## src/rtl/sr_ff_driver.sv

```systemverilog
// Purpose  : command-side driver for a bank of N SR flip-flops. Pulses s/r only on
//            bits that differ from the fed-back q, waits SETTLE cycles, verifies
//            the readback, retries up to RETRIES times, then reports done/err.
// Latency  : done arrives SETTLE+3 cycles after acceptance on a first-attempt pass.
//            Each retry adds SETTLE+2 cycles. Worst case is
//            (RETRIES+1)*(SETTLE+2)+1 cycles. An already-matching target
//            completes in 1 cycle.
// Backpress: req is sampled only while idle (busy=0). Requests arriving while
//            busy are dropped, not queued. The done cycle is idle, so a req
//            presented there is accepted.
//
// Ports:
//   clk     - single clock, rising edge
//   reset   - synchronous active-high reset; aborts any transaction, no done
//   req     - request strobe, sampled only in IDLE
//   target  - desired flip-flop word, captured on acceptance
//   q_fb    - q outputs of the driven flip-flops
//   s, r    - registered one-cycle set/reset pulses (never both high on a bit)
//   busy    - high from the cycle after acceptance until done
//   done    - one-cycle completion pulse
//   err     - verify failure, valid with done, held until the next acceptance
//   shadow  - last accepted target that completed with err=0
module sr_ff_driver #(
  parameter int N       = 8,
  parameter int SETTLE  = 2,
  parameter int RETRIES = 1
) (
  input  logic         clk,
  input  logic         reset,
  input  logic         req,
  input  logic [N-1:0] target,
  input  logic [N-1:0] q_fb,
  output logic [N-1:0] s,
  output logic [N-1:0] r,
  output logic         busy,
  output logic         done,
  output logic         err,
  output logic [N-1:0] shadow
);

  // The settle counter loads SETTLE-1 and counts down to 0, so it only has to
  // hold SETTLE-1. The attempt counter has to hold RETRIES.
  localparam int CNT_W = (SETTLE > 1) ? $clog2(SETTLE) : 1;
  localparam int ATT_W = (RETRIES > 0) ? $clog2(RETRIES + 1) : 1;

  localparam logic [CNT_W-1:0] CNT_LOAD  = CNT_W'(SETTLE - 1);
  localparam logic [ATT_W-1:0] ATT_LIMIT = ATT_W'(RETRIES);

  typedef enum logic [1:0] {
    ST_IDLE,
    ST_DRIVE,
    ST_SETTLE,
    ST_CHECK
  } state_t;

  state_t             state_q;
  logic [N-1:0]       tgt_q;
  logic [CNT_W-1:0]   cnt_q;
  logic [ATT_W-1:0]   att_q;
  logic [N-1:0]       s_q;
  logic [N-1:0]       r_q;
  logic               busy_q;
  logic               done_q;
  logic               err_q;
  logic [N-1:0]       shadow_q;

  // Reference word for the mask computation. In IDLE it is the incoming
  // target, because the masks for the first pulse are formed on the
  // acceptance edge. After that it is the captured target, so later changes
  // on target cannot leak into a retry.
  logic [N-1:0] ref_w;
  logic [N-1:0] set_d;
  logic [N-1:0] rst_d;
  logic         match_w;
  logic         retry_ok_w;

  always_comb begin
    ref_w      = (state_q == ST_IDLE) ? target : tgt_q;
    // The two masks are disjoint by construction: a bit is either
    // (ref=1, q=0) or (ref=0, q=1), never both. So s & r is always 0.
    set_d      = ref_w & ~q_fb;
    rst_d      = ~ref_w & q_fb;
    match_w    = ((set_d | rst_d) == '0);
    retry_ok_w = (att_q < ATT_LIMIT);
  end

  always_ff @(posedge clk) begin
    if (reset) begin
      state_q  <= ST_IDLE;
      tgt_q    <= '0;
      cnt_q    <= '0;
      att_q    <= '0;
      s_q      <= '0;
      r_q      <= '0;
      busy_q   <= 1'b0;
      done_q   <= 1'b0;
      err_q    <= 1'b0;
      shadow_q <= '0;
    end else begin
      // Pulses and done are single-cycle. They default low and are raised
      // only on the edge that starts them.
      s_q    <= '0;
      r_q    <= '0;
      done_q <= 1'b0;

      unique case (state_q)
        ST_IDLE: begin
          if (req) begin
            tgt_q <= target;
            att_q <= '0;
            err_q <= 1'b0;
            if (match_w) begin
              // Nothing to change: complete immediately without going busy.
              done_q   <= 1'b1;
              shadow_q <= target;
            end else begin
              s_q     <= set_d;
              r_q     <= rst_d;
              busy_q  <= 1'b1;
              state_q <= ST_DRIVE;
            end
          end
        end

        ST_DRIVE: begin
          // The pulse is visible during this cycle. Start the settle window next.
          cnt_q   <= CNT_LOAD;
          state_q <= ST_SETTLE;
        end

        ST_SETTLE: begin
          if (cnt_q == '0) begin
            state_q <= ST_CHECK;
          end else begin
            cnt_q <= cnt_q - CNT_W'(1);
          end
        end

        ST_CHECK: begin
          if (match_w) begin
            busy_q   <= 1'b0;
            done_q   <= 1'b1;
            shadow_q <= tgt_q;
            state_q  <= ST_IDLE;
          end else if (retry_ok_w) begin
            // Re-derive the masks from the present readback, so a retry
            // touches only the bits that are still wrong.
            s_q     <= set_d;
            r_q     <= rst_d;
            att_q   <= att_q + ATT_W'(1);
            state_q <= ST_DRIVE;
          end else begin
            busy_q  <= 1'b0;
            done_q  <= 1'b1;
            err_q   <= 1'b1;
            state_q <= ST_IDLE;
          end
        end

        default: begin
          state_q <= ST_IDLE;
        end
      endcase
    end
  end

  assign s      = s_q;
  assign r      = r_q;
  assign busy   = busy_q;
  assign done   = done_q;
  assign err    = err_q;
  assign shadow = shadow_q;

endmodule

```

## config.mk

```make
export PLATFORM = ihp-sg13g2
export DESIGN_NAME = sr_ff_driver
export DESIGN_NICKNAME = d
export VERILOG_FILES = /design/src/rtl/sr_ff_driver.sv
export SDC_FILE = /design/constraint.sdc
export NUM_CORES = 1
export LEC_CHECK = 0
export ABC_AREA = 1
export BUFFER_PORTS_ARGS = -buffer_cell sg13g2_buf_4
export CAP_MARGIN = 40
export CELL_PAD_IN_SITES_DETAIL_PLACEMENT = 0
export CELL_PAD_IN_SITES_GLOBAL_PLACEMENT = 1
export CORE_MARGIN = 24
export CORE_UTILIZATION = 42
export DETAILED_ROUTE_END_ITERATION = 12
export PLACE_DENSITY = 0.87
export SETUP_SLACK_MARGIN = 0.02
export SYNTH_ARGS = -nofsm -noshare
export SYNTH_HDL_FRONTEND = slang
export SYNTH_SLANG_ARGS = --single-unit
```

## constraint.sdc

```tcl
create_clock -name clk -period 1.6 [get_ports clk]
set_input_delay 0.08 -clock clk [delete_from_list [all_inputs] [get_ports clk]]
set_output_delay 0.08 -clock clk [all_outputs]
set_load 0.1 [all_outputs]
```

==> results_tabular.tex, run 1 <==
\begin{tabular}{lr}
\hline
Metric & Value \\
\hline
\multicolumn{2}{l}{\textbf{Placement}} \\
Post-DP HPWL & 5.46 mm \\
Count of buffers inserted at the top-level ports & 45 \\
Final estimated routing congestion in global placement & 0.502 \\
Number of placed cells counting well taps & 321 \\
\multicolumn{2}{l}{\textbf{Cells and area}} \\
Final \#Nets & 355 \\
Final antenna diode count & 0 \\
Count of placed standard cells in the final layout, fillers left out & 335 \\
Storage cell area & 1910 sq um \\
Fillcell total & 437 \\
Layout Utilization & 0.592 \\
Total area of multi-input combinational cells & 1430 sq um \\
Share of final-layout standard cells stronger than drive strength 1 & 0.269 \\
Syn-to-layout area delta & 32.4\% \\
\multicolumn{2}{l}{\textbf{GRT}} \\
Number of antenna violations at the first check in global routing & 0 \\
GRT overflow & 0 \\
GR peak layer & Metal2 \\
Maximum number of pins on one net before global-route repair & 9 \\
Vias in the first global route & 1710 \\
Global routing usage on Metal4 & 0 \\
Metal3 usage & 0.0762 \\
Global-route Metal2 utilization & 0.121 \\
Global-route usage over all layers & 0.0480 \\
Global-route wire length before repair & 10.3 mm \\
\multicolumn{2}{l}{\textbf{Clock network}} \\
CTS tree & built \\
Number of buffers inserted during clock tree synthesis & 9 \\
Source-to-sink clock delay at the later pin of the worst-skew pair & 0.22 ns \\
Reg clk slew, reported paths & 0.04 ns \\
H-tree depth & 3 \\
Clock sinks & 39 \\
Worst-case clock buffer depth & 2 \\
Root Buffer & buf\_4 \\
\multicolumn{2}{l}{\textbf{Power and ir drop}} \\
Lkg Pwr & 231 nW \\
Max VDD drop & 4.77 mV \\
Cell Pwr Density & 471 nW/um\^{}2 \\
\multicolumn{2}{l}{\textbf{Min path}} \\
Worst Hold Launch & q\_fb[1] \\
Path category of the worst min-delay check & input port to register \\
\multicolumn{2}{l}{\textbf{Logic synthesis}} \\
Total number of yosys warnings & 1 \\
Count of state elements after synthesis & 39 \\
Number of standard cells after synthesis & 234 \\
Count of unique library cells instantiated by Yosys & 22 \\
Dominant cell type by area after synthesis & dfrbpq\_1 \\
Combined area of all synthesized cells & 3560 sq um \\
Sequential fraction of the synthesis area & 0.536 \\
Cells taking the most area after synthesis & dfrbpq\_1 54\%, nand2\_1 9.0\%, nor2\_1 7.7\% \\
Syn\_area\_per\_cell & 15.2 sq um \\
Top-area cell type share of the netlist area & 0.536 \\
\multicolumn{2}{l}{\textbf{Die}} \\
Effective utilization at floorplan & 0.447 \\
Vertical die dimension & 140 um \\
Number of placed I/O pins & 46 \\
Count of standard-cell rows & 23 \\
Die Outline Area & 19600 sq um \\
Overall die width & 140 um \\
Core outline area & 7970 sq um \\
Total number of tap cells & 0 \\
\multicolumn{2}{l}{\textbf{Setup path}} \\
Critical Path RT & 1.69 ns \\
Start point of the critical path & state\_q[1] \\
Capturing element type of the critical path & register \\
CP Cell Sequence & inv\_1 -> nand2\_2 -> buf\_2 -> nand2\_1 -> nand2\_1 -> nand2\_1 -> nand2\_1 -> nor2\_1 -> nand2\_2 -> nor2\_2 -> o21ai\_1 -> buf\_4 -> inv\_8 -> nor2\_2 -> nor3\_2 \\
Most common cell on crit path & nand2\_1 \\
Worst Path Arrival & 1.54 ns \\
Maximum single-stage delay on the critical path & 0.20 ns \\
Top fanout value on the critical path & 8 \\
CP max-delay cell & dfrbpq\_2 \\
Worst reg2reg path startpoint & state\_q[1] \\
Worst setup path class & register to register \\
Kind of start point of the critical path & register \\
\multicolumn{2}{l}{\textbf{Drt}} \\
DRC violation count after routing & 0 \\
Total routed wire length on the Metal2 layer & 3.59 mm \\
Count of routing violations after the opening detailed-route iteration & 55 \\
Pre-Repair DR Iteration Count & 4 \\
Vias after detailed routing & 1592 \\
Wire length per cell & 19.4 um \\
Antenna violation net count after detailed routing & 0 \\
Metal4 WL post-DR & 57 um \\
Wire length reported by the detailed router & 6.50 mm \\
Vias per cell & 4.75 \\
Sum of Metal3 wire segment lengths after detailed routing & 2.85 mm \\
\multicolumn{2}{l}{\textbf{Timing}} \\
Actual transition at the worst max-transition pin & 0.241 ns \\
Number of max-fanout violations in the final report & 0 \\
Fin crit period & 1.45 ns \\
Slew headroom & 0.904 \\
Setup repair after global routing missed its margin & no \\
Maximum clock frequency & 0.690 GHz \\
Number of endpoints failing setup at the final stage & 0 \\
Final hold violation count & 0 \\
Sum Neg Setup Slack & 0 ns \\
Post-Route Skew & 0.00515 ns \\
Final period util & 0.906 \\
Number of slew-limit violations in the final report & 0 \\
\multicolumn{2}{l}{\textbf{Job}} \\
Number of violations of the max-capacitance limit & 0 \\
\multicolumn{2}{l}{\textbf{Status}} \\
Outcome & complete, no violations \\
\hline
\end{tabular}
[layout by cell type, fill, tap and decap left out, drive strengths merged, types with 2 or more instances in the layout]
master,synthesis,layout
tiehi,1,39
buf,8,69
a21oi,13,13
nand2,50,50
inv,25,26
nor3,9,9
nor2,48,48
o21ai,20,20
nand2b,8,8
nand3,9,9
dfrbpq,39,39
nor2b,2,2
[critical path, delay by kind of cell (launching register included)]
kind | cells | cell delay, ns
compound gates | 1 | 0.12
buf+inv | 4 | 0.36
flops | 1 | 0.20
simple gates | 10 | 0.61
[registers in the layout, summed over array words and instances, names as in the netlist]
name / cells
shadow: 8
att_q: 1
err: 1
r: 8
tgt_q: 8
done: 1
busy: 1
cnt_q: 1
state_q: 2
s: 8
[cells in the mapped netlist, drive strengths merged]
master,n
inv,25
nand3b,1
nor3,9
a21oi,13
a21o,1
nor2b,2
buf,8
nand3,9
nand2b,8
nor2,48
nand2,50
tiehi,1
dfrbpq,39
o21ai,20
[final cells by class]
type | instances | area share
inverters | 25 | 0.0319
clock inverters | 1 | 0.00115
tie cells | 39 | 0.0600
flip-flops and latches | 39 | 0.406
multi-input cells | 161 | 0.303
clock buffers | 9 | 0.0277
repair buffers | 61 | 0.170
[through the flow]
step                      setup WS, ns  hold WS, ns  total power [mW]  area, sq um
after floorplan                  0.372        0.183              1.69         3840
after global placement          0.0747        0.226              1.80         4510
after detailed placement        0.0594        0.226              1.80         4510
after CTS                       0.0397       0.0312              2.22         4660
after global routing            0.0115       0.0303              2.32         4720
final                            0.151       0.0387              2.22         4720
[routing by layer]
layer,share of wire,vias up
Metal1,-,926
Metal2,0.55,658
Metal3,0.44,8
Metal4,0.0088,0
Metal5,0,-
[worst paths after layout]
kind,slack (ns),cells after the start,to
setup / recovery,0.15,15,shadow[3]
hold / removal,0.04,3,r[1]
setup reg to reg,0.15,15,shadow[3]
hold reg to reg,0.29,2,err
[power breakdown]
group / switching, mW / internal, mW / total (mW)
sequential: 0.0161 / 1.39 / 1.41
clock: 0.208 / 0.208 / 0.416
combinational: 0.260 / 0.135 / 0.395
total: 0.484 / 1.74 / 2.22
[logic make-up after synthesis]
logic type	share of synthesized area
AO/OA/AOI/OAI	0.0876
buffers and inverters	0.0637
flip-flops	0.536
other	0.00204
AND/OR/NAND/NOR	0.310
[repair_timing]
action	4_1_cts	5_1_grt
hold endpoints to repair	2	0
setup buffers	0	3
endpoints found under the setup margin	0	8
hold buffers	1	0
gates resized for setup	0	8
(Power assumes the default switching activity.)
==> run 2: changes to the inputs <==
--- a/config.mk
+++ b/config.mk
@@ -7,13 +7,12 @@
 export LEC_CHECK = 0
 export ABC_AREA = 1
 export BUFFER_PORTS_ARGS = -buffer_cell sg13g2_buf_4
-export CAP_MARGIN = 40
 export CELL_PAD_IN_SITES_DETAIL_PLACEMENT = 0
 export CELL_PAD_IN_SITES_GLOBAL_PLACEMENT = 1
 export CORE_MARGIN = 24
 export CORE_UTILIZATION = 42
 export DETAILED_ROUTE_END_ITERATION = 12
-export PLACE_DENSITY = 0.87
+export PLACE_DENSITY = 0.78
 export SETUP_SLACK_MARGIN = 0.02
 export SYNTH_ARGS = -nofsm -noshare
 export SYNTH_HDL_FRONTEND = slang
==> run 2 against run 1 <==
Die area stayed put. Cell count is 0.60% lower. Clock power hardly changed. Non-clock buffer count is 2 lower. Design area is 0.15% lower. Critical path depth stayed put. Setup slack better by 0.046 ns. Total power is 0.27% lower. Maximum frequency is 3.3% higher. Utilization is 0.091 points lower. Largest cell class unchanged. Highest routed layer is now Metal5.
==> results_tabular.tex, run 2 (synthesis results as in run 1) <==
\begin{tabular}{lr}
\hline
Metric & Value \\
\hline
\multicolumn{2}{l}{\textbf{Status}} \\
Outcome & complete, no violations \\
\multicolumn{2}{l}{\textbf{Timing}} \\
Number of slew-limit violations in the final report & 0 \\
Sum Neg Setup Slack & 0 ns \\
Final worst setup slack & 0.197 ns \\
Slew headroom & 0.909 \\
Number of max-fanout violations in the final report & 0 \\
Fin crit period & 1.40 ns \\
Worst hold slack after final layout & 0.0412 ns \\
Post-Route Skew & 0.00622 ns \\
Number of endpoints failing setup at the final stage & 0 \\
Final hold violation count & 0 \\
Actual transition at the worst max-transition pin & 0.229 ns \\
Final period util & 0.877 \\
Setup repair after global routing missed its margin & no \\
Maximum clock frequency & 0.713 GHz \\
\multicolumn{2}{l}{\textbf{Cells and area}} \\
Leading cell types in the layout, fill and taps excluded & 56 x buf\_4, 42 x nand2\_1, 39 x tiehi, 37 x nor2\_1, 37 x dfrbpq\_1 \\
Fin area & 4710 sq um \\
Fillcell total & 457 \\
Commonest non-fill, non-tap cell in the layout & buf\_4 \\
Count of placed standard cells in the final layout, fillers left out & 333 \\
Final antenna diode count & 0 \\
Share of final-layout standard cells stronger than drive strength 1 & 0.273 \\
Final \#Nets & 353 \\
Syn-to-layout area delta & 32.2\% \\
\multicolumn{2}{l}{\textbf{Placement}} \\
Final estimated routing congestion in global placement & 0.498 \\
Worst slack after detailed placement & 0.0989 ns \\
Number of placed cells counting well taps & 320 \\
Count of buffers inserted at the top-level ports & 45 \\
Placed cell areas & 4520 sq um \\
Post-DP HPWL & 5.39 mm \\
\multicolumn{2}{l}{\textbf{Clock network}} \\
Reg clk slew, reported paths & 0.04 ns \\
Clock sinks & 39 \\
Source-to-sink clock delay at the later pin of the worst-skew pair & 0.22 ns \\
H-tree depth & 3 \\
Worst-case clock buffer depth & 2 \\
CTS tree & built \\
Root Buffer & buf\_4 \\
Number of buffers inserted during clock tree synthesis & 9 \\
\multicolumn{2}{l}{\textbf{Die}} \\
Count of standard-cell rows & 23 \\
Total number of tap cells & 0 \\
Die Outline Area & 19600 sq um \\
Overall die width & 140 um \\
Number of placed I/O pins & 46 \\
Core outline area & 7970 sq um \\
Vertical die dimension & 140 um \\
Effective utilization at floorplan & 0.447 \\
\multicolumn{2}{l}{\textbf{Setup path}} \\
Most common cell on crit path & nand2\_1 \\
CP Cell Sequence & inv\_1 -> nand2\_2 -> buf\_4 -> nand2\_1 -> nand2\_1 -> nand2b\_1 -> nand2\_1 -> nor2\_1 -> nand2\_2 -> nor2\_2 -> o21ai\_1 -> buf\_4 -> inv\_8 -> nor2\_2 -> nor3\_2 \\
Top fanout value on the critical path & 8 \\
CP max-delay cell & dfrbpq\_2 \\
Kind of start point of the critical path & register \\
Capturing element type of the critical path & register \\
Worst setup path class & register to register \\
Critical Path RT & 1.70 ns \\
Maximum single-stage delay on the critical path & 0.20 ns \\
Worst Path Arrival & 1.50 ns \\
\multicolumn{2}{l}{\textbf{Drt}} \\
Vias after detailed routing & 1613 \\
Wire length per cell & 19.2 um \\
Count of routing violations after the opening detailed-route iteration & 57 \\
Antenna violation net count after detailed routing & 0 \\
Wire length reported by the detailed router & 6.40 mm \\
DRC violation count after routing & 0 \\
Vias per cell & 4.84 \\
Pre-Repair DR Iteration Count & 4 \\
\multicolumn{2}{l}{\textbf{Power and ir drop}} \\
Switching share of power & 0.217 \\
Lkg Pwr & 228 nW \\
Net Switching & 480 uW \\
Cell Pwr Density & 471 nW/um\^{}2 \\
Max VDD drop & 4.50 mV \\
Clock power frac & 0.187 \\
Internal power component & 1.74 mW \\
Relative contribution of combinational cells to total power & 0.176 \\
Sequential fraction of design power & 0.637 \\
\multicolumn{2}{l}{\textbf{GRT}} \\
Number of antenna violations at the first check in global routing & 0 \\
Global-route usage over all layers & 0.0474 \\
Vias in the first global route & 1776 \\
Global-route wire length before repair & 10.2 mm \\
GRT overflow & 0 \\
Maximum number of pins on one net before global-route repair & 9 \\
\multicolumn{2}{l}{\textbf{Job}} \\
Number of violations of the max-capacitance limit & 0 \\
\multicolumn{2}{l}{\textbf{Min path}} \\
Path category of the worst min-delay check & input port to register \\
\hline
\end{tabular}
run 2: stage by stage:
step,util,total power [mW]
floorplan,-,1.69
global placement,0.567,1.81
detailed placement,0.567,1.81
CTS,0.586,2.23
global route,0.591,2.31
finish,0.591,2.22
run 2: path summary, 6_finish.rpt:
path              start        end  slack [ns]  depth (start not counted)
max          state_q[1]  shadow[7]        0.20                         15
min             q_fb[4]       r[4]        0.04                          3
max reg2reg  state_q[1]  shadow[7]        0.20                         15
min reg2reg       cnt_q      cnt_q        0.30                          2
run 2: repair_timing:
item | in CTS | in global routing
resized for setup | 0 | 6
setup buffers | 0 | 2
setup endpoints to repair | 0 | 8
endpoints found under the hold margin | 2 | 0
hold buffers | 1 | 0
run 2: power by group through the flow:
stage / Combinational [mW] / Clock (mW) / Sequential (mW)
2_1_floorplan: 0.185 / 0 / 1.51
3_3_place_gp: 0.389 / 0 / 1.42
3_5_place_dp: 0.386 / 0 / 1.43
4_1_cts: 0.389 / 0.435 / 1.41
5_1_grt: 0.432 / 0.468 / 1.41
6_report: 0.391 / 0.414 / 1.41
run 2: final cells by class:
cell class,instances,area (sq um),share of cell area
clock buffers,9,131,0.0277
tie cells,39,283,0.0601
multi-input cells,161,1430,0.303
repair buffers,59,797,0.169
clock inverters,1,5.44,0.00116
flip-flops and latches,39,1910,0.407
inverters,25,151,0.0320
run 2: critical path, delay by kind of cell (launching register included):
family | cells | cell delay (ns)
flip-flops | 1 | 0.20
buffers and inverters | 4 | 0.35
AO/OA/AOI/OAI | 1 | 0.11
AND/OR/NAND/NOR | 10 | 0.61
run 2: metal layers:
| metal | up-vias | global-route usage | wire length [um] | part of all wire |
|---|---|---|---|---|
| Metal1 | 920 | - | - | - |
| Metal3 | 18 | 0.0791 | 2940 | 0.46 |
| Metal2 | 671 | 0.114 | 3340 | 0.52 |
| Metal4 | 4 | 0 | 99 | 0.015 |
| Metal5 | - | 0 | 21 | 0.0033 |
==> run 3: changes to the inputs <==
--- a/config.mk
+++ b/config.mk
@@ -9,10 +9,11 @@
 export BUFFER_PORTS_ARGS = -buffer_cell sg13g2_buf_4
 export CELL_PAD_IN_SITES_DETAIL_PLACEMENT = 0
 export CELL_PAD_IN_SITES_GLOBAL_PLACEMENT = 1
+export CORE_ASPECT_RATIO = 1.1
 export CORE_MARGIN = 24
 export CORE_UTILIZATION = 42
 export DETAILED_ROUTE_END_ITERATION = 12
-export PLACE_DENSITY = 0.78
+export PLACE_DENSITY_LB_ADDON = 0.1
 export SETUP_SLACK_MARGIN = 0.02
 export SYNTH_ARGS = -nofsm -noshare
 export SYNTH_HDL_FRONTEND = slang
==> run 3 against run 2 <==
Via count fell by 0.81%. Combinational power hardly changed. Non-clock buffer count down 1. First-iteration DRC count is 63% higher. Sequential share of layout area up 0.11 points. Total power up 0.15%. Clock skew rose by 0.0015 ns. Critical path depth stayed put. Critical path type unchanged.
==> results_tabular.tex, run 3 (synthesis results as in run 1) <==
\begin{tabular}{lr}
\hline
Metric & Value \\
\hline
\multicolumn{2}{l}{\textbf{Cells and area}} \\
Commonest non-fill, non-tap cell in the layout & buf\_4 \\
Final \#Nets & 352 \\
Layout Utilization & 0.592 \\
Count of placed standard cells in the final layout, fillers left out & 332 \\
Total area of multi-input combinational cells & 1420 sq um \\
Leading cell types in the layout, fill and taps excluded & 56 x buf\_4, 43 x nand2\_1, 39 x tiehi, 37 x nor2\_1, 37 x dfrbpq\_1 \\
Fin area & 4700 sq um \\
Share of final-layout standard cells stronger than drive strength 1 & 0.268 \\
Final antenna diode count & 0 \\
Fillcell total & 458 \\
Storage cell area & 1910 sq um \\
Syn-to-layout area delta & 31.8\% \\
\multicolumn{2}{l}{\textbf{Setup path}} \\
FF-to-FF setup slack & 0.18 ns \\
Worst Path Arrival & 1.52 ns \\
FF-to-FF path depth & 15 \\
Worst Setup EP & shadow[4] \\
Critical Path RT & 1.69 ns \\
Capturing element type of the critical path & register \\
Endpoint of the worst-slack reg-to-reg timing path & shadow[4] \\
Worst reg2reg path startpoint & state\_q[1] \\
Start point of the critical path & state\_q[1] \\
Top fanout value on the critical path & 8 \\
Worst setup path class & register to register \\
Kind of start point of the critical path & register \\
\multicolumn{2}{l}{\textbf{Drt}} \\
Wire length per cell & 19.3 um \\
DRC violation count after routing & 0 \\
Wire length reported by the detailed router & 6.39 mm \\
Vias after detailed routing & 1600 \\
Topmost layer with routed signal wires & Metal4 \\
Total routed wire length on the Metal2 layer & 3.56 mm \\
Count of routing violations after the opening detailed-route iteration & 93 \\
Pre-Repair DR Iteration Count & 4 \\
Metal4 WL post-DR & 43 um \\
Antenna violation net count after detailed routing & 0 \\
Vias per cell & 4.82 \\
Sum of Metal3 wire segment lengths after detailed routing & 2.79 mm \\
\multicolumn{2}{l}{\textbf{Placement}} \\
Worst slack after detailed placement & 0.0546 ns \\
Placed cell areas & 4510 sq um \\
Final estimated routing congestion in global placement & 0.468 \\
Post-DP HPWL & 5.36 mm \\
Number of placed cells counting well taps & 320 \\
Count of buffers inserted at the top-level ports & 45 \\
\multicolumn{2}{l}{\textbf{Clock network}} \\
Root Buffer & buf\_4 \\
Worst-case clock buffer depth & 2 \\
Clock sinks & 39 \\
Number of buffers inserted during clock tree synthesis & 9 \\
Source-to-sink clock delay at the later pin of the worst-skew pair & 0.23 ns \\
CTS tree & built \\
Reg clk slew, reported paths & 0.04 ns \\
H-tree depth & 3 \\
\multicolumn{2}{l}{\textbf{Min path}} \\
Path category of the worst min-delay check & input port to register \\
\multicolumn{2}{l}{\textbf{GRT}} \\
Global-route wire length before repair & 10.1 mm \\
GRT overflow & 0 \\
Global-route usage over all layers & 0.0470 \\
Maximum number of pins on one net before global-route repair & 9 \\
Vias in the first global route & 1707 \\
Number of antenna violations at the first check in global routing & 0 \\
\multicolumn{2}{l}{\textbf{Die}} \\
Die Outline Area & 19600 sq um \\
Total number of tap cells & 0 \\
Count of standard-cell rows & 24 \\
Overall die width & 136 um \\
Vertical die dimension & 145 um \\
Effective utilization at floorplan & 0.449 \\
Core outline area & 7930 sq um \\
Number of placed I/O pins & 46 \\
\multicolumn{2}{l}{\textbf{Status}} \\
Outcome & complete, no violations \\
\multicolumn{2}{l}{\textbf{Power and ir drop}} \\
Sequential fraction of design power & 0.636 \\
Net Switching & 484 uW \\
Switching share of power & 0.218 \\
Max VDD drop & 6.21 mV \\
Lkg Pwr & 225 nW \\
Design Power & 2.22 mW \\
Internal power component & 1.73 mW \\
Relative contribution of combinational cells to total power & 0.176 \\
Clock power frac & 0.188 \\
Cell Pwr Density & 473 nW/um\^{}2 \\
\multicolumn{2}{l}{\textbf{Timing}} \\
Number of endpoints failing setup at the final stage & 0 \\
Final worst setup slack & 0.178 ns \\
Sum Neg Setup Slack & 0 ns \\
Final period util & 0.889 \\
Number of slew-limit violations in the final report & 0 \\
Fin crit period & 1.42 ns \\
Slew headroom & 0.916 \\
Setup repair after global routing missed its margin & no \\
Worst hold slack after final layout & 0.0366 ns \\
Post-Route Skew & 0.00774 ns \\
Maximum clock frequency & 0.703 GHz \\
Final hold violation count & 0 \\
Actual transition at the worst max-transition pin & 0.210 ns \\
Number of max-fanout violations in the final report & 0 \\
\multicolumn{2}{l}{\textbf{Job}} \\
Number of violations of the max-capacitance limit & 0 \\
\hline
\end{tabular}
==> run 3: cell types whose count changed in the layout (fill, tap and decap cells not counted), sizes merged <==
cell and change:
buf -1
==> run 3: area by class of cell <==
cell class / count / share of cell area
Clock buffer: 9 / 0.0278
Clock inverter: 1 / 0.00116
Inverter: 25 / 0.0321
Multi-Input combinational cell: 161 / 0.303
Sequential cell: 39 / 0.408
Tie cell: 39 / 0.0603
Timing Repair Buffer: 58 / 0.168
==> run 3: per-layer routing <==
layer / vias up / GRT usage
Metal1: 925 / -
Metal4: 0 / 0
Metal2: 664 / 0.113
Metal5: - / 0
Metal3: 11 / 0.0777
==> run 3: power groups by stage <==
stage	combinational, mW	clock [mW]	sequential (mW)
floorplan	0.185	0	1.51
global placement	0.384	0	1.42
detailed placement	0.385	0	1.43
CTS	0.388	0.438	1.41
global route	0.433	0.476	1.41
finish	0.390	0.417	1.41
==> run 3: what timing repair did <==
action                     in CTS  in global routing
hold endpoints to repair        3                  0
gates resized for setup         0                  6
setup endpoints to repair       0                  9
hold buffers                    1                  0
setup buffers                   0                  1
==> run 3: worst min path at each step <==
stage                     slack, ns  depth (start not counted)     from         end
after floorplan                0.18                          2  q_fb[0]        r[0]
after detailed placement       0.24                          2    reset  state_q[1]
final                          0.04                          3  q_fb[3]        r[3]
after global routing           0.02                          3  q_fb[3]        r[3]
after CTS                      0.03                          3  q_fb[3]        r[3]
after global placement         0.24                          2    reset       att_q
==> run 3: worst max-delay path: stages, from the launching register on <==
cell	delay, ns
dfrbpq_2	0.20
inv_1	0.05
nand2_2	0.08
buf_4	0.11
nand2_1	0.05
nand2_1	0.05
nand2_1	0.07
nand2_1	0.06
nor2_1	0.07
nand2_1	0.09
nor2_2	0.08
o21ai_1	0.10
buf_4	0.13
inv_8	0.05
nor2_2	0.03
nor3_2	0.07
